$ cat src/rtl/id_pkg.sv
// Shared decode definitions for the ID stage: opcode map, decoded-opcode bit
// positions, instruction field positions and the opcode decode function.
package id_pkg;

    localparam int unsigned OPC_W = 7;

    localparam logic [OPC_W-1:0] OPC_INT_LAST    = 7'h07;
    localparam logic [OPC_W-1:0] OPC_INT_NORSV   = 7'h04;
    localparam logic [OPC_W-1:0] OPC_SHIFT_FIRST = 7'h08;
    localparam logic [OPC_W-1:0] OPC_SHIFT_LAST  = 7'h0D;
    localparam logic [OPC_W-1:0] OPC_SHIFT_HOLE  = 7'h0B;
    localparam logic [OPC_W-1:0] OPC_LOGIC_FIRST = 7'h10;
    localparam logic [OPC_W-1:0] OPC_LOGIC_LAST  = 7'h13;
    localparam logic [OPC_W-1:0] OPC_SET_FIRST   = 7'h16;
    localparam logic [OPC_W-1:0] OPC_SET_LAST    = 7'h17;
    localparam logic [OPC_W-1:0] OPC_LD          = 7'h18;
    localparam logic [OPC_W-1:0] OPC_ST          = 7'h19;
    localparam logic [OPC_W-1:0] OPC_BR_FIRST    = 7'h1C;
    localparam logic [OPC_W-1:0] OPC_BR_LAST     = 7'h1D;
    localparam logic [OPC_W-1:0] OPC_JMP_FIRST   = 7'h1E;
    localparam logic [OPC_W-1:0] OPC_JMP_LAST    = 7'h1F;
    localparam logic [OPC_W-1:0] OPC_NOP         = 7'b0011110;

    localparam int unsigned DOPC_INTE  = 0;
    localparam int unsigned DOPC_LOGIC = 1;
    localparam int unsigned DOPC_SHIFT = 2;
    localparam int unsigned DOPC_LD    = 3;
    localparam int unsigned DOPC_ST    = 4;
    localparam int unsigned DOPC_BR    = 5;
    localparam int unsigned DOPC_SET   = 6;
    localparam int unsigned DOPC_IMM16 = 7;
    localparam int unsigned DOPC_RSV   = 8;
    localparam int unsigned DOPC_UND   = 9;
    localparam int unsigned DOPC_W     = 10;

    localparam int unsigned F_OPC_HI = 31;
    localparam int unsigned F_OPC_LO = 25;
    localparam int unsigned F_IMMF   = 24;
    localparam int unsigned F_RD_HI  = 23;
    localparam int unsigned F_RD_LO  = 20;
    localparam int unsigned F_RS_HI  = 19;
    localparam int unsigned F_RS_LO  = 16;
    localparam int unsigned F_IMM_HI = 15;
    localparam int unsigned F_IMM_LO = 0;

    function automatic logic [DOPC_W-1:0] decode(input logic [OPC_W-1:0] opc);
        logic [DOPC_W-1:0] d;
        d = '0;
        if (opc <= OPC_INT_LAST) begin
            d[DOPC_INTE] = 1'b1;
            d[DOPC_RSV]  = (opc != OPC_INT_NORSV);
        end else if (opc >= OPC_SHIFT_FIRST && opc <= OPC_SHIFT_LAST && opc != OPC_SHIFT_HOLE) begin
            d[DOPC_SHIFT] = 1'b1;
            d[DOPC_IMM16] = 1'b1;
            d[DOPC_RSV]   = 1'b1;
        end else if (opc >= OPC_LOGIC_FIRST && opc <= OPC_LOGIC_LAST) begin
            d[DOPC_LOGIC] = 1'b1;
            d[DOPC_RSV]   = 1'b1;
        end else if (opc >= OPC_SET_FIRST && opc <= OPC_SET_LAST) begin
            d[DOPC_SET] = 1'b1;
            d[DOPC_RSV] = 1'b1;
        end else if (opc == OPC_LD) begin
            d[DOPC_LD]  = 1'b1;
            d[DOPC_RSV] = 1'b1;
        end else if (opc == OPC_ST) begin
            d[DOPC_ST] = 1'b1;
        end else if (opc >= OPC_BR_FIRST && opc <= OPC_BR_LAST) begin
            d[DOPC_BR] = 1'b1;
        end else if (!(opc >= OPC_JMP_FIRST && opc <= OPC_JMP_LAST)) begin
            d[DOPC_UND] = 1'b1;
        end
        return d;
    endfunction

endpackage

$ cat src/rtl/id_sb_regfile.sv
// Register file with write-back bypass, per-register reservation scoreboard
// and the read-after-write hazard check for the instruction in decode.
module id_sb_regfile
    import id_pkg::*;
#(
    parameter int unsigned W_DATA = 32,
    parameter int unsigned N_REG  = 16
) (
    input  logic              clk,
    input  logic              rst,
    input  logic [3:0]        rd_addr_i,
    input  logic [3:0]        rs_addr_i,
    input  logic              use_rd_i,
    input  logic              use_rs_i,
    input  logic              inst_valid_i,
    input  logic              sb_set_i,
    input  logic              wb_i,
    input  logic [3:0]        wb_r_i,
    input  logic [W_DATA-1:0] wb_data_i,
    output logic [W_DATA-1:0] rd_data_o,
    output logic [W_DATA-1:0] rs_data_o,
    output logic              hazard_o,
    output logic              sb_busy_o
);

    localparam int unsigned AW = (N_REG > 1) ? $clog2(N_REG) : 1;

    function automatic logic in_range(input logic [3:0] a);
        return {1'b0, a} < 5'(N_REG);
    endfunction

    logic [W_DATA-1:0] regs_q [N_REG];
    logic [N_REG-1:0]  sb_q, sb_d, sb_eff, clr_mask, set_mask;
    logic              wb_ok, rd_ok, rs_ok;

    assign wb_ok = wb_i & in_range(wb_r_i);
    assign rd_ok = in_range(rd_addr_i);
    assign rs_ok = in_range(rs_addr_i);

    always_comb begin
        clr_mask = '0;
        set_mask = '0;
        if (wb_ok) clr_mask[wb_r_i[AW-1:0]] = 1'b1;
        if (sb_set_i && rd_ok) set_mask[rd_addr_i[AW-1:0]] = 1'b1;
    end

    // A reservation released by this cycle's write-back no longer blocks;
    // a same-cycle set on that register still wins.
    assign sb_eff    = sb_q & ~clr_mask;
    assign sb_d      = sb_eff | set_mask;
    assign sb_busy_o = |sb_q;

    assign hazard_o = inst_valid_i &
        ((use_rd_i & rd_ok & sb_eff[rd_addr_i[AW-1:0]]) |
         (use_rs_i & rs_ok & sb_eff[rs_addr_i[AW-1:0]]));

    always_comb begin
        rd_data_o = '0;
        rs_data_o = '0;
        if (rd_ok) begin
            rd_data_o = (wb_ok && wb_r_i == rd_addr_i) ? wb_data_i : regs_q[rd_addr_i[AW-1:0]];
        end
        if (rs_ok) begin
            rs_data_o = (wb_ok && wb_r_i == rs_addr_i) ? wb_data_i : regs_q[rs_addr_i[AW-1:0]];
        end
    end

    always_ff @(posedge clk or negedge rst) begin
        if (!rst) begin
            sb_q <= '0;
            for (int i = 0; i < N_REG; i++) regs_q[i] <= '0;
        end else begin
            sb_q <= sb_d;
            if (wb_ok) regs_q[wb_r_i[AW-1:0]] <= wb_data_i;
        end
    end

endmodule

$ cat src/rtl/id_sb_stage.sv
// Instruction-decode stage: opcode decode, immediate extension, hazard
// interlock against the scoreboard, and the ID/EX pipeline register.
module id_sb_stage
    import id_pkg::*;
#(
    parameter int unsigned W_DATA = 32,
    parameter int unsigned N_REG  = 16,
    parameter int unsigned W_PC   = 16
) (
    input  logic              clk,
    input  logic              rst,
    input  logic [31:0]       inst_i,
    input  logic              inst_valid_i,
    input  logic [W_PC-1:0]   pc_value_i,
    input  logic              stall_i,
    input  logic              flush_i,
    input  logic              wb_i,
    input  logic [3:0]        wb_r_i,
    input  logic [W_DATA-1:0] wb_data_i,
    output logic              stall_o,
    output logic              valid_o,
    output logic              ctrl_inte_o,
    output logic              ctrl_logic_o,
    output logic              ctrl_shift_o,
    output logic              ctrl_ld_o,
    output logic              ctrl_st_o,
    output logic              ctrl_br_o,
    output logic              und_o,
    output logic              immf_o,
    output logic [W_DATA-1:0] rd_value_o,
    output logic [W_DATA-1:0] rs_value_o,
    output logic [W_DATA-1:0] imm_value_o,
    output logic [W_PC-1:0]   pc_value_o,
    output logic [6:0]        opcode_o,
    output logic [3:0]        rd_addr_o,
    output logic              rsv_o,
    output logic              sb_busy_o
);

    typedef struct packed {
        logic              valid;
        logic              inte;
        logic              lgc;
        logic              shift;
        logic              ld;
        logic              st;
        logic              br;
        logic              und;
        logic              immf;
        logic              rsv;
        logic [W_DATA-1:0] rd_value;
        logic [W_DATA-1:0] rs_value;
        logic [W_DATA-1:0] imm_value;
        logic [W_PC-1:0]   pc;
        logic [6:0]        opcode;
        logic [3:0]        rd_addr;
    } ex_t;

    function automatic ex_t bubble();
        ex_t b;
        b        = '0;
        b.opcode = OPC_NOP;
        return b;
    endfunction

    logic [OPC_W-1:0]  opc;
    logic [3:0]        rd_addr, rs_addr;
    logic [15:0]       imm;
    logic              immf, addr_ok, und, hazard, issue, use_rd, use_rs;
    logic [DOPC_W-1:0] dopc;
    logic [W_DATA-1:0] imm_ext, rd_data, rs_data;
    ex_t               dec, ex_d, ex_q;

    assign opc     = inst_i[F_OPC_HI:F_OPC_LO];
    assign immf    = inst_i[F_IMMF];
    assign rd_addr = inst_i[F_RD_HI:F_RD_LO];
    assign rs_addr = inst_i[F_RS_HI:F_RS_LO];
    assign imm     = inst_i[F_IMM_HI:F_IMM_LO];

    assign addr_ok = ({1'b0, rd_addr} < 5'(N_REG)) && ({1'b0, rs_addr} < 5'(N_REG));
    assign und     = decode(opc)[DOPC_UND] | ~addr_ok;
    // Undefined instructions issue with every control stripped.
    assign dopc    = und ? '0 : decode(opc);

    assign use_rd = dopc[DOPC_INTE] | dopc[DOPC_LOGIC] | dopc[DOPC_SHIFT] | dopc[DOPC_SET] |
                    dopc[DOPC_ST] | dopc[DOPC_BR];
    assign use_rs = ((dopc[DOPC_INTE] | dopc[DOPC_LOGIC] | dopc[DOPC_SHIFT] | dopc[DOPC_SET]) &
                     ~immf) | dopc[DOPC_LD] | dopc[DOPC_ST];

    assign imm_ext = dopc[DOPC_IMM16] ? W_DATA'(imm) : W_DATA'($signed(imm));

    assign issue   = ~flush_i & ~stall_i & ~hazard & inst_valid_i;
    assign stall_o = (stall_i | hazard) & ~flush_i;

    id_sb_regfile #(
        .W_DATA (W_DATA),
        .N_REG  (N_REG)
    ) u_regfile (
        .clk          (clk),
        .rst          (rst),
        .rd_addr_i    (rd_addr),
        .rs_addr_i    (rs_addr),
        .use_rd_i     (use_rd),
        .use_rs_i     (use_rs),
        .inst_valid_i (inst_valid_i),
        .sb_set_i     (issue & dopc[DOPC_RSV]),
        .wb_i         (wb_i),
        .wb_r_i       (wb_r_i),
        .wb_data_i    (wb_data_i),
        .rd_data_o    (rd_data),
        .rs_data_o    (rs_data),
        .hazard_o     (hazard),
        .sb_busy_o    (sb_busy_o)
    );

    always_comb begin
        dec           = '0;
        dec.valid     = inst_valid_i;
        dec.inte      = dopc[DOPC_INTE];
        dec.lgc       = dopc[DOPC_LOGIC];
        dec.shift     = dopc[DOPC_SHIFT];
        dec.ld        = dopc[DOPC_LD];
        dec.st        = dopc[DOPC_ST];
        dec.br        = dopc[DOPC_BR];
        dec.und       = und;
        dec.immf      = immf;
        dec.rsv       = dopc[DOPC_RSV];
        dec.rd_value  = rd_data;
        dec.rs_value  = rs_data;
        dec.imm_value = imm_ext;
        dec.pc        = pc_value_i;
        dec.opcode    = opc;
        dec.rd_addr   = rd_addr;
    end

    always_comb begin
        ex_d = ex_q;
        if (flush_i) begin
            ex_d = bubble();
        end else if (stall_i) begin
            ex_d = ex_q;
        end else if (hazard) begin
            ex_d = bubble();
        end else begin
            ex_d = dec;
        end
    end

    always_ff @(posedge clk or negedge rst) begin
        if (!rst) ex_q <= bubble();
        else      ex_q <= ex_d;
    end

    assign valid_o      = ex_q.valid;
    assign ctrl_inte_o  = ex_q.inte;
    assign ctrl_logic_o = ex_q.lgc;
    assign ctrl_shift_o = ex_q.shift;
    assign ctrl_ld_o    = ex_q.ld;
    assign ctrl_st_o    = ex_q.st;
    assign ctrl_br_o    = ex_q.br;
    assign und_o        = ex_q.und;
    assign immf_o       = ex_q.immf;
    assign rsv_o        = ex_q.rsv;
    assign rd_value_o   = ex_q.rd_value;
    assign rs_value_o   = ex_q.rs_value;
    assign imm_value_o  = ex_q.imm_value;
    assign pc_value_o   = ex_q.pc;
    assign opcode_o     = ex_q.opcode;
    assign rd_addr_o    = ex_q.rd_addr;

endmodule

$ cat config.mk
export PLATFORM = asap7
export DESIGN_NAME = id_sb_stage
export DESIGN_NICKNAME = d
export VERILOG_FILES = /design/src/rtl/id_pkg.sv /design/src/rtl/id_sb_regfile.sv /design/src/rtl/id_sb_stage.sv
export SDC_FILE = /design/constraint.sdc
export NUM_CORES = 1
export LEC_CHECK = 0
export BUFFER_PORTS_ARGS = -buffer_cell BUFx4_ASAP7_75t_R
export CAP_MARGIN = 10
export CORE_ASPECT_RATIO = 1.5
export CORE_UTILIZATION = 35
export CORNER = BC
export DETAILED_ROUTE_END_ITERATION = 16
export PLACE_DENSITY = 0.51
export REMOVE_ABC_BUFFERS = 1
export SETUP_SLACK_MARGIN = 15.0
export SLEW_MARGIN = 40
export SYNTH_ARGS = -nofsm -noshare
export SYNTH_HDL_FRONTEND = slang
export SYNTH_SLANG_ARGS = --single-unit
$ cat constraint.sdc
# times in ps, capacitances in fF
create_clock -name clk -period 385 [get_ports clk]
set_clock_uncertainty 15 [all_clocks]
set_input_delay 57.75 -clock clk [delete_from_list [all_inputs] [get_ports clk]]
set_output_delay 57.75 -clock clk [all_outputs]
set_load 5 [all_outputs]
Word-level counts from Yosys, hierarchy flattened
Cells that the tools add are included.
Word-level totals
  flip-flop bits (word level): 661
  word-level logic and storage cells: 152
  output and inout bits: 135
  input port bits: 90
Operators by class
  bitwise logic cells: 28
  $lt $le $gt $ge: 20
  reduce and logical (&&, ||, !) cells: 12
  eq/ne operators: 7
  multiplexer cells: 52
Operator list (count)
  bitwise mux 512 bit: 1
  2-to-1 mux 133 bit: 3
  binary-select mux 32 bit (select 4 bit): 2
  2-to-1 mux 32 bit: 8
  demux 32 bit (select 4 bit): 1
  2-to-1 mux 16 bit: 2
  >= comparator 7 x 5 -> 1 bit, second input constant: 4
  less-or-equal comparator 7 x 5 -> 1 bit, second input constant: 4
  2-to-1 mux 1 bit: 25
  AND 16 bit: 1
  NOT 16 bit: 1
  OR 16 bit: 1
  OR reduction 16 bit: 1
  >= comparator 5 bit, second input constant: 3
  < comparator 4 x 5 -> 1 bit, second input constant: 3
  NOT 4 -> 5 bit: 3
  equality test 7 x 5 -> 1 bit, second input constant: 2
  logical AND 1 bit: 11
  AND 1 bit: 9
  2-to-1 mux 9 bit: 1
  OR 1 bit: 9
  binary-select mux 1 bit (select 4 bit): 2
  demux 1 bit (select 4 bit): 2
  equality test 4 bit: 2
  13 further kinds: 18

Longest topological paths before layout
Gate-level depths: netlist of run 1.
  depth in word-level cells: 26
  depth in mapped cells: 12
  gate-level depth less buffers: 8

Cells and area by module
A second synthesis of run 1 with hierarchy kept.
Unflattened totals
  cells, all modules: 4361
  area total of the unflattened synthesis: 569.597 sq um
By module, submodules not included
  id_sb_regfile: area an instance 498.184 sq um, times used 1, cells each 3916, seq. area each 200.154 sq um
  id_sb_stage: area an instance 71.413 sq um, times used 1, cells each 445, seq. area each 44.731 sq um

Least setup slack after synthesis of run 1
OpenSTA, ideal clock, no wires.
  kind: in2out
  start: input port wb_r_i[1]
  end: output port stall_o
  setup slack: 28.4 ps
  path buffers: 3
  data arrival time: 283.8 ps
  required time: 312.2 ps
  stages: 11
  cell sequence: BUFx4f > INVx1 > OR5x1 > BUFx3 > AO32x1 > AND3x1 > OR5x1 > OAI21x1 > AO21x2 > BUFx2 > AOI21x1
Between the ends
  longest elaborated chain between the ends: 14
  elaborated cells between the ends (all ways): 18
  those cells by class: order compare: 2; mux: 7; bitwise: 8; reduce/logical: 1
Ends and longest elaborated chain
  start: declaration: line id_sb_stage.sv:18  | input logic [3:0] wb_r_i,
  < comparator 4 x 5 -> 1 bit (not written as such) / >= comparator 4 x 1 -> 1 bit (equally long branches): line id_sb_regfile.sv:43  | if (wb_ok) clr_mask[wb_r_i[AW-1:0]] = 1'b1;
  logical AND 1 bit (not written as such): line id_sb_regfile.sv:43
  2-to-1 mux 1 bit (not written as such): line id_sb_regfile.sv:43
  demux 1 bit (select 4 bit) (*): line id_sb_regfile.sv:43
  2-to-1 mux 16 bit (*): line id_sb_regfile.sv:43
  NOT 16 bit (*): line id_sb_regfile.sv:49  | assign sb_eff = sb_q & ~clr_mask;
  AND 16 bit (*): line id_sb_regfile.sv:49
  binary-select mux 1 bit (select 4 bit), on equally long branches: line id_sb_regfile.sv:54, id_sb_regfile.sv:55
  2-to-1 mux 1 bit, on equally long branches: line id_sb_regfile.sv:54, id_sb_regfile.sv:55
  AND 1 bit, on equally long branches: line id_sb_regfile.sv:54, id_sb_regfile.sv:55
  OR 1 bit (*): line id_sb_regfile.sv:54  | ((use_rd_i & rd_ok & sb_eff[rd_addr_i[AW-1:0]]) |
  AND 1 bit (*): line id_sb_regfile.sv:53  | assign hazard_o = inst_valid_i &
  OR 1 bit (*): line id_sb_stage.sv:93  | assign stall_o = (stall_i | hazard) & ~flush_i;
  AND 1 bit (*): line id_sb_stage.sv:93
  end: declaration: line id_sb_stage.sv:20  | output logic stall_o,
Every way passes the cells marked *; elsewhere a longest branch is shown, timed or not. The select of a mux whose other input is x is not followed.

Worst setup path in the final report of run 1
  start: input port inst_i[16]
  end: output port stall_o
Between the ends
  longest elaborated chain between the ends: 7
Ends and longest elaborated chain
  start: declaration: line id_sb_stage.sv:12  | input logic [31:0] inst_i,
  binary-select mux 1 bit (select 4 bit): line id_sb_regfile.sv:55  | (use_rs_i & rs_ok & sb_eff[rs_addr_i[AW-1:0]]));
  2-to-1 mux 1 bit (not written as such): line id_sb_regfile.sv:55
  AND 1 bit: line id_sb_regfile.sv:55
  OR 1 bit: line id_sb_regfile.sv:54
  AND 1 bit: line id_sb_regfile.sv:53
  OR 1 bit: line id_sb_stage.sv:93
  AND 1 bit: line id_sb_stage.sv:93
Every way passes these cells. The select of a mux whose other input is x is not followed.

==> results.md, run 1 <==
- Detailed Route WL: 17660 microns
- Commonest cells in the netlist: 646 x DFFASRHQNx1_ASAP7_75t_R, 620 x NAND2x1_ASAP7_75t_R, 515 x OA211x2_ASAP7_75t_R
- Area after DPL: 617.0 sq um
- Count of standard-cell rows: 182
- Die W: 34.93 microns
- Arrival @ worst endpoint: 292 ps
- Unrepaired setup endpoints after global routing: false
- Cell count after placement: 5335
- Pwr Density: 12330 nW/um^2
- Setup crit end kind: output pin
- I/O Buffers: 224
- Average wire per standard cell: 3.202 microns
- Core Box Area: 1616 sq um
- Tcrit/Tclk final: 94.83%
- Diodes inserted: 0
- Clk sinks: 646
- Worst-case headroom to the max-slew limit: 42.62%
- Post-synthesis instance area: 569.3 sq um
- Overflow after GRT: 0
- Inserted Clock Buffers: 35
- Peak supply drop: 7.219 mV
- Number of remaining DRC errors: 0
- Total non-filler cell area in the finished layout: 645.0 sq um
- Buffer type at the clock tree root: BUFx16f_ASAP7_75t_R
- Part of the total power dissipated in sequential elements: 39.7%
- Final setup violation count: 0
- Type of the most critical hold path: in -> reg
- Crit Path Category: in -> out
- Vertical die dimension: 51.39 microns
- Cell types with the largest area share after synthesis: DFFASRHQNx1_ASAP7_75t_R 43%, OA211x2_ASAP7_75t_R 11%, NAND2x1_ASAP7_75t_R 9.5%
- Slew at the pin with the worst max-slew slack: 183.6 ps
- Crit path largest cell delay: 36 ps
- Net switching power of the design: 2.478 mW
- Synth Flop Type: DFFASRHQNx1_ASAP7_75t_R
- Number of distinct library cell variants in the gate-level netlist after synthesis: 35
- Comb pwr share: 31.2%
- Share of Yosys cell area claimed by the top area cell type: 43.02%
- Clock period minus worst slack: 365.1 ps
- Post-layout nets: 5126
- Flop and latch count out of synthesis: 646
- Critical path peak fanout: 32
- Pin count of the biggest net entering global routing: 77
- CTS H-tree depth: 2
- Global-route wire length before repair: 24870 microns
- Synthesized netlist cell count: 4319
- Most numerous cell in the Yosys netlist: DFFASRHQNx1_ASAP7_75t_R
- Warnings from Yosys: 1
- Leakage component of the power: 344.1 nW
- Via density: 8.134
- Worst-skew pair later-pin latency: 70 ps
- Hold Violations, Final: 0
- Share of cells above drive strength 1: 32.42%
- Sequential share of the synthesized area: 43.02%
- Maximum operating frequency: 2739 MHz
- Half-perimeter wire length after placement: 10460 microns
- Number of non-filler instances in the completed layout: 5515
- Weighted congestion reported at the end of routability-driven placement: 0.5740
- Kind of launch point of the worst setup path: input port
- ANT nets after route: 0
- Average footprint of a synthesized cell: 0.1318 sq um
- Data required time at the worst endpoint: 312 ps
- Number of buffers between clock root and the deepest sink: 3
- Clock-pin transition on the worst setup and hold timing paths: 21 ps
- Slowest cell on crit path: AND2x4_ASAP7_75t_R
- DIE AREA: 1795 sq um
- Multi-input gate area in the final layout: 272.6 sq um
- Number of max-capacitance violations reported: 0
- Number of design-rule violations left by the first detailed-router iteration: 1251
- TritonCTS clock tree: built
- Post-synth top area cell: DFFASRHQNx1_ASAP7_75t_R
- Vias in the first global route: 37.83k
- Total routing usage reported by global routing: 11.36%
- Initial standard-cell utilization of the core: 35.23%
- Number of vias in the routed layout: 44.86k
- Fill cells: 8076
- Status: completed
- Drt first pass iters: 4
- Async set or reset register ratio after synthesis: 100.0%
- Synth-to-Final Area Change: 13.31%
- Cells traversed along the worst timing path: BUFx12 > AND2x4 > AO32x1 > OA211x2 > OR4x1 > NAND2x1 > AO21x2 > AOI21x1 > BUFx4f
- Number of top-level design ports: 225
- Clock share of power: 29.1%
- Sequential cell area: 244.9 sq um
- Post-layout util: 39.91%
- Number of slew-limit violations in the final report: 0
- Tightest hold margin: 13.02 ps
- Switching portion of total power: 31.17%
- Cell-internal power: 5.472 mW
==> layer usage <==
metal	track usage, %	routed length, microns
M4	1.823	1492
M6	0	5
M2	27.37	6893
M3	24.32	8934
M7	0	0
M5	1.611	331
==> placed cells by master (no fill, tap or decap), types with 80 or more instances in the layout <==
master / Yosys / final
AND2x2_ASAP7_75t_R: 219 / 218
AND3x1_ASAP7_75t_R: 87 / 86
AO21x1_ASAP7_75t_R: 450 / 450
AO32x1_ASAP7_75t_R: 80 / 80
BUFx2_ASAP7_75t_R: 445 / 125
BUFx3_ASAP7_75t_R: 3 / 104
BUFx4_ASAP7_75t_R: 0 / 220
DFFASRHQNx1_ASAP7_75t_R: 646 / 646
INVx1_ASAP7_75t_R: 411 / 407
NAND2x1_ASAP7_75t_R: 620 / 620
NOR2x1_ASAP7_75t_R: 232 / 231
OA211x2_ASAP7_75t_R: 515 / 515
OA21x2_ASAP7_75t_R: 284 / 284
OR3x1_ASAP7_75t_R: 163 / 162
TIEHIx1_ASAP7_75t_R: 1 / 646
==> through the flow <==
stage | worst slack (ps) | total power [mW] | TNS, ps
floorplan | -181.8 | 5.083 | -16812
global placement | 7.026 | 5.618 | 0
detailed placement | 12.81 | 5.631 | 0
CTS | 23.84 | 7.964 | 0
global route | 14.72 | 8.182 | 0
finish | 19.89 | 7.951 | 0
==> final cells by class <==
class | count | area share (%)
flip-flops and latches | 646 | 37.97
inverters | 413 | 2.816
tie cells | 646 | 4.381
multi-input cells | 2802 | 42.27
well taps | 456 | 2.061
clock inverters | 5 | 0.07007
clock buffers | 55 | 2.785
repair buffers | 492 | 7.651
==> logic make-up after synthesis <==
kind of cell	count (synthesis)	share of synthesized area, %
xor+xnor	8	0.2254
buf+inv	870	9.146
simple gates	1398	21.83
other cells	1	0.007684
compound gates	1396	25.77
flops	646	43.02
==> power groups by stage <==
stage                     clock network [mW]  logic [mW]  registers, mW
after floorplan                            0        1.92           3.16
after global placement                     0        2.42           3.20
after detailed placement                   0        2.43           3.20
after CTS                               2.34        2.47           3.16
after global routing                    2.41        2.59           3.18
final                                   2.32        2.48           3.15
==> worst paths after layout <==
check	from	endpoint	slack (ps)	cells past startpoint
worst max-delay path	inst_i[16]	stall_o	20	9
worst min register to register	opcode_o[4]$_DFFE_PN1P_	opcode_o[4]$_DFFE_PN1P_	24	1
worst max register to register	u_regfile.sb_q[13]$_DFF_PN0_	rd_value_o[1]$_DFFE_PN0P_	56	10
max in group asynchronous	rst	imm_value_o[10]$_DFFE_PN0P_	229	5
min in group asynchronous	rst	u_regfile.regs_q[87]$_DFFE_PN0P_	18	4
worst min-delay path	wb_data_i[4]	u_regfile.regs_q[228]$_DFFE_PN0P_	13	3
==> sequential cells by signal, indices dropped and copies added, names as in the netlist <==
name	count
und_o	1
ctrl_br_o	1
ctrl_ld_o	1
ctrl_st_o	1
imm_value_o	17
rd_addr_o	4
immf_o	1
rd_value_o	32
u_regfile.regs_q	512
rsv_o	1
ctrl_shift_o	1
u_regfile.sb_q	16
rs_value_o	32
valid_o	1
ctrl_inte_o	1
opcode_o	7
ctrl_logic_o	1
pc_value_o	16
==> worst max-delay path, delay by kind of cell <==
family / cells / cell delay (ps)
AND/OR/NAND/NOR: 3 / 77
AO/OA/AOI/OAI: 4 / 73
buffers and inverters: 2 / 34
==> what timing repair did <==
action                     CTS  global route
hold endpoints to repair   511             0
setup endpoints to repair    1             1
cloned                       0             0
setup buffers                1             1
hold buffers               115             0
pin swaps                    1             3
gates resized for setup      1             2
Note: power is estimated with default switching activity, not from simulation.
==> inputs of run 2 (changes only) <==
CORE_UTILIZATION = 57   (was 35)
PLACE_DENSITY = 0.75   (was 0.51)
==> results.md, run 2 (same netlist as run 1, synthesis figures left out) <==
- M2 routed wirelength after detailed routing: 4668 microns
- Overflow after GRT: 0
- Pwr Density: 11820 nW/um^2
- Clock-pin transition on the worst setup and hold timing paths: 14 ps
- Maximum operating frequency: 2610 MHz
- DIE AREA: 1132 sq um
- Buffer type at the clock tree root: BUFx8_ASAP7_75t_R
- Core Box Area: 994.5 sq um
- Setup crit end kind: output pin
- Initial standard-cell utilization of the core: 57.24%
- Clock period minus worst slack: 383.1 ps
- Clk sinks: 646
- Slew at the pin with the worst max-slew slack: 271.2 ps
- Unrepaired setup endpoints after global routing: false
- Hold Violations, Final: 0
- Fin worst setup slack: 1.900 ps
- Vertical die dimension: 40.71 microns
- Critical R2R Launch: u_regfile.sb_q[12]$_DFF_PN0_
- Biggest register: u_regfile.regs_q
- Crit path largest cell delay: 41 ps
- Pin count of the biggest net entering global routing: 126
- Detailed Route WL: 15300 microns
- Cells traversed along the worst timing path: BUFx12 > AND2x4 > AO32x1 > OA211x2 > OR4x1 > NAND2x1 > AO21x2 > AOI21x1 > BUFx4f
- Most used cells in the layout excluding fill and tap cells: 646 x DFFASRHQNx1_ASAP7_75t_R, 646 x TIEHIx1_ASAP7_75t_R, 620 x NAND2x1_ASAP7_75t_R
- Critical path peak fanout: 56
- Post-layout nets: 5092
- Routed wire length on M3: 7827 microns
- Post-layout util: 63.76%
- Synth-to-Final Area Change: 11.39%
- TritonCTS clock tree: built
- ANT nets after route: 0
- Peak supply drop: 5.415 mV
- Via density: 8.234
- Number of remaining DRC errors: 0
- Diodes inserted: 0
- Data required time at the worst endpoint: 312 ps
- Half-perimeter wire length after placement: 8914 microns
- Worst-skew pair later-pin latency: 73 ps
- Number of max-capacitance violations reported: 0
- Tcrit/Tclk final: 99.51%
- Number of design-rule violations left by the first detailed-router iteration: 1492
- Worst-case headroom to the max-slew limit: 15.26%
- Status: completed
- CTS H-tree depth: 2
- Critical path startpoint: inst_i[16]
- Final setup violation count: 0
- Share of cells above drive strength 1: 31.99%
- Count of standard-cell rows: 143
- Weighted congestion reported at the end of routability-driven placement: 0.5886
- Place WS: 6.601 ps
- Vias in the first global route: 38.35k
- Drt first pass iters: 6
- Crit Path Category: in -> out
- Tightest hold margin: 6.181 ps
- Number of slew-limit violations in the final report: 0
- Type of the most critical hold path: in -> reg
- Beginning of the worst hold path: inst_i[27]
- Number of top-level design ports: 225
- Inserted Clock Buffers: 34
- Slowest cell on crit path: AND2x4_ASAP7_75t_R
- Leakage component of the power: 333.8 nW
- Number of vias in the routed layout: 44.34k
- Number of buffers between clock root and the deepest sink: 3
- I/O Buffers: 224
- Kind of launch point of the worst setup path: input port
- Average wire per standard cell: 2.841 microns
- Die W: 27.80 microns
- Global-route wire length before repair: 22500 microns
- Total routing usage reported by global routing: 15.85%
- Flip-flop count of the largest register, all copies and words added: 512
- Total length of routed M4 wires: 2413 microns
- Arrival @ worst endpoint: 310 ps
-- run 2: cell types whose count changed in the layout (fill, tap and decap cells not counted), moves of 2 or more --
cell / delta
INVx5_ASAP7_75t_R: -2
INVx3_ASAP7_75t_R: +3
BUFx16f_ASAP7_75t_R: +24
BUFx2_ASAP7_75t_R: -11
BUFx24_ASAP7_75t_R: -33
BUFx8_ASAP7_75t_R: +6
BUFx3_ASAP7_75t_R: -22
INVx4_ASAP7_75t_R: +4
-- run 2: worst paths after layout --
| kind | end | slack (ps) | depth (start not counted) |
|---|---|---|---|
| hold reg to reg | opcode_o[2]$_DFFE_PN1P_ | 24 | 1 |
| min in group asynchronous | u_regfile.regs_q[40]$_DFFE_PN0P_ | 14 | 4 |
| setup / recovery | stall_o | 2 | 9 |
| hold / removal | ctrl_br_o$_DFFE_PN0P_ | 6 | 3 |
| max in group asynchronous | u_regfile.regs_q[41]$_DFFE_PN0P_ | 239 | 5 |
| setup reg to reg | rs_value_o[24]$_DFFE_PN0P_ | 72 | 9 |
-- run 2: power by group --
group / internal [mW] / switching, mW
Combinational: 1.35 / 1.11
Sequential: 2.74 / 0.423
Clock: 0.962 / 0.913
-- run 2: worst max-delay path: cells and delay by family --
family / cells / cell delay, ps
and+or+nand+nor: 3 / 81
AOI/OAI and AO/OA: 4 / 71
buffers and inverters: 2 / 34
-- run 2: cell type report --
| type | instances | area [sq um] |
|---|---|---|
| Clock buffer | 50 | 13.08 |
| Clock inverter | 11 | 1.166 |
| Fill cell | 5397 | 360.4 |
| Inverter | 413 | 18.17 |
| Multi-Input combinational cell | 2802 | 272.6 |
| Sequential cell | 646 | 244.9 |
| Tap cell | 358 | 10.44 |
| Tie cell | 646 | 28.26 |
| Timing Repair Buffer | 459 | 45.45 |
-- run 2: repair_timing --
item,CTS,global route
pin swaps,1,2
resized for setup,1,2
gates cloned,0,0
hold buffers,109,0
setup buffers,1,2
hold endpoints to repair,503,0
endpoints found under the setup margin,1,1
-- run 2: stage by stage --
stage	TNS, ps	area (sq um)	total power, mW	instances
after floorplan	-16812	563.5	5.083	4507
final	0	634.1	7.494	5385
after global routing	0	634.1	7.683	5385
after detailed placement	0	610.9	5.597	5210
after CTS	0	633.2	7.467	5381
after global placement	0	610.9	5.572	5210
-- run 2: routing by layer --
metal	vias up	GRT usage, %	part of all wire [%]
M7	-	0.02438	0.020
M5	4	2.784	2.5
M4	253	3.159	16
M1	15450	-	-
M6	2	0.02211	0.033
M3	3878	33.94	51
M2	24760	37.47	31
==> inputs of run 3 (changes only) <==
BUFFER_PORTS_ARGS = -buffer_cell BUFx2_ASAP7_75t_R   (was -buffer_cell BUFx4_ASAP7_75t_R)
==> results.md, run 3 (same netlist as run 1, synthesis figures left out) <==
- Global-route wire length before repair: 22550 microns
- Number of slew-limit violations in the final report: 0
- M2 routing resource usage after global routing: 36.95%
- Diodes inserted: 0
- Inserted Clock Buffers: 34
- Vias in the first global route: 38.50k
- Worst-case headroom to the max-slew limit: 32.70%
- Number of top-level design ports: 225
- M4 GRT Util: 3.457%
- Share of cells above drive strength 1: 32.12%
- M3 global-route usage: 33.93%
- M2 routed wirelength after detailed routing: 4524 microns
- Gr busiest metal: M2
- DIE AREA: 1132 sq um
- Core Box Area: 994.5 sq um
- Post-layout power: 7.482 mW
- Hold Violations, Final: 0
- Cell count after placement: 5211
- Arrival @ worst endpoint: 306 ps
- ANT nets after route: 0
- Kind of launch point of the worst setup path: input port
- Comb pwr share: 32.5%
- Maximum operating frequency: 2643 MHz
- Worst-skew pair later-pin latency: 78 ps
- Half-perimeter wire length after placement: 8893 microns
- Total length of routed M4 wires: 2549 microns
- CTS H-tree depth: 2
- Overflow after GRT: 0
- Number of buffers between clock root and the deepest sink: 3
- Average wire per standard cell: 2.845 microns
- Cell-internal power: 5.019 mW
- Post-layout util: 63.21%
- Fill cells: 5402
- Buffer type at the clock tree root: BUFx8_ASAP7_75t_R
- Peak supply drop: 6.389 mV
- Clock share of power: 25.3%
- I/O Buffers: 224
- TritonCTS clock tree: built
- Synth-to-Final Area Change: 10.43%
- Slew at the pin with the worst max-slew slack: 215.3 ps
- Type of the most critical hold path: in -> reg
- Weighted congestion reported at the end of routability-driven placement: 0.5839
- Via density: 8.232
- Number of max-capacitance violations reported: 0
- Part of the total power dissipated in sequential elements: 42.2%
- Unrepaired setup endpoints after global routing: false
- Number of vias in the routed layout: 44.41k
- Pin count of the biggest net entering global routing: 180
- Final setup violation count: 0
- Data required time at the worst endpoint: 312 ps
- Post-layout nets: 5102
- Die W: 27.80 microns
- Place WS: 9.376 ps
- Critical path peak fanout: 31
- Switching portion of total power: 32.91%
- Clock-pin transition on the worst setup and hold timing paths: 20 ps
- Number of non-filler instances in the completed layout: 5395
- Most used cells in the layout excluding fill and tap cells: 646 x DFFASRHQNx1_ASAP7_75t_R, 646 x TIEHIx1_ASAP7_75t_R, 620 x NAND2x1_ASAP7_75t_R
- Setup crit end kind: output pin
- Flip-flop count of the largest register, all copies and words added: 512
- Tightest hold margin: 5.164 ps
- Detailed Route WL: 15350 microns
- Tcrit/Tclk final: 98.27%
- Pwr Density: 11900 nW/um^2
- Vertical die dimension: 40.71 microns
- Clock period minus worst slack: 378.4 ps
- Leakage component of the power: 327.6 nW
- Count of standard-cell rows: 143
- Clk sinks: 646
- Number of design-rule violations left by the first detailed-router iteration: 1389
- Initial standard-cell utilization of the core: 57.24%
- Fin worst setup slack: 6.648 ps
- Crit Path Category: in -> out
- Biggest register: u_regfile.regs_q
- Net switching power of the design: 2.462 mW
- Status: completed
- Drt first pass iters: 4
- Routed wire length on M3: 7818 microns
- Number of remaining DRC errors: 0
- Total routing usage reported by global routing: 15.88%
## run 3: repair_timing
| action | in CTS | in global routing |
|---|---|---|
| gates resized for setup | 0 | 2 |
| endpoints found under the setup margin | 0 | 1 |
| hold buffers | 116 | 2 |
| endpoints found under the hold margin | 358 | 2 |
| setup buffers | 0 | 3 |
## run 3: power by group through the flow
stage / registers [mW] / clock network (mW) / logic [mW]
finish: 3.16 / 1.90 / 2.43
floorplan: 3.16 / 0 / 1.92
global route: 3.18 / 1.96 / 2.53
global placement: 3.20 / 0 / 2.34
CTS: 3.16 / 1.89 / 2.40
detailed placement: 3.20 / 0 / 2.36
## run 3: layout make-up
class	count	area (sq um)	share of cell area [%]
Multi-Input combinational cell	2802	272.6	43.37
Sequential cell	646	244.9	38.95
Timing Repair Buffer	469	39.67	6.311
Tie cell	646	28.26	4.495
Inverter	413	18.17	2.890
Clock buffer	48	12.98	2.064
Tap cell	358	10.44	1.661
Clock inverter	13	1.618	0.2574
## run 3: routing by layer
metal	vias to the layer above	share of wire (%)
M3	4104	51
M2	24500	29
M6	2	0.052
M1	15470	-
M5	6	2.9
M4	336	17
M7	-	0.033
## run 3: worst paths after layout
path | slack [ps] | from | endpoint | cells past startpoint
max | 7 | inst_i[16] | stall_o | 9
min | 5 | pc_value_i[10] | pc_value_o[10]$_DFFE_PN0P_ | 4
max reg2reg | 66 | u_regfile.sb_q[12]$_DFF_PN0_ | rd_value_o[1]$_DFFE_PN0P_ | 10
min reg2reg | 25 | opcode_o[2]$_DFFE_PN1P_ | opcode_o[2]$_DFFE_PN1P_ | 1
max in group asynchronous | 240 | rst | u_regfile.regs_q[169]$_DFFE_PN0P_ | 5
min in group asynchronous | 11 | rst | rd_value_o[21]$_DFFE_PN0P_ | 4
## run 3: worst max-delay path: stages
cell,delay (ps)
BUFx8_ASAP7_75t_R,18
AND2x4_ASAP7_75t_R,41
AO32x1_ASAP7_75t_R,22
OA211x2_ASAP7_75t_R,23
OR4x1_ASAP7_75t_R,28
NAND2x1_ASAP7_75t_R,11
AO21x2_ASAP7_75t_R,21
AOI21x1_ASAP7_75t_R,8
BUFx2_ASAP7_75t_R,21
## run 3: through the flow
stage,setup TNS [ps],area [sq um]
global route,0,628.7
CTS,0,627.5
global placement,0,604.5
floorplan,-16812,563.5
finish,0,628.7
detailed placement,0,604.5
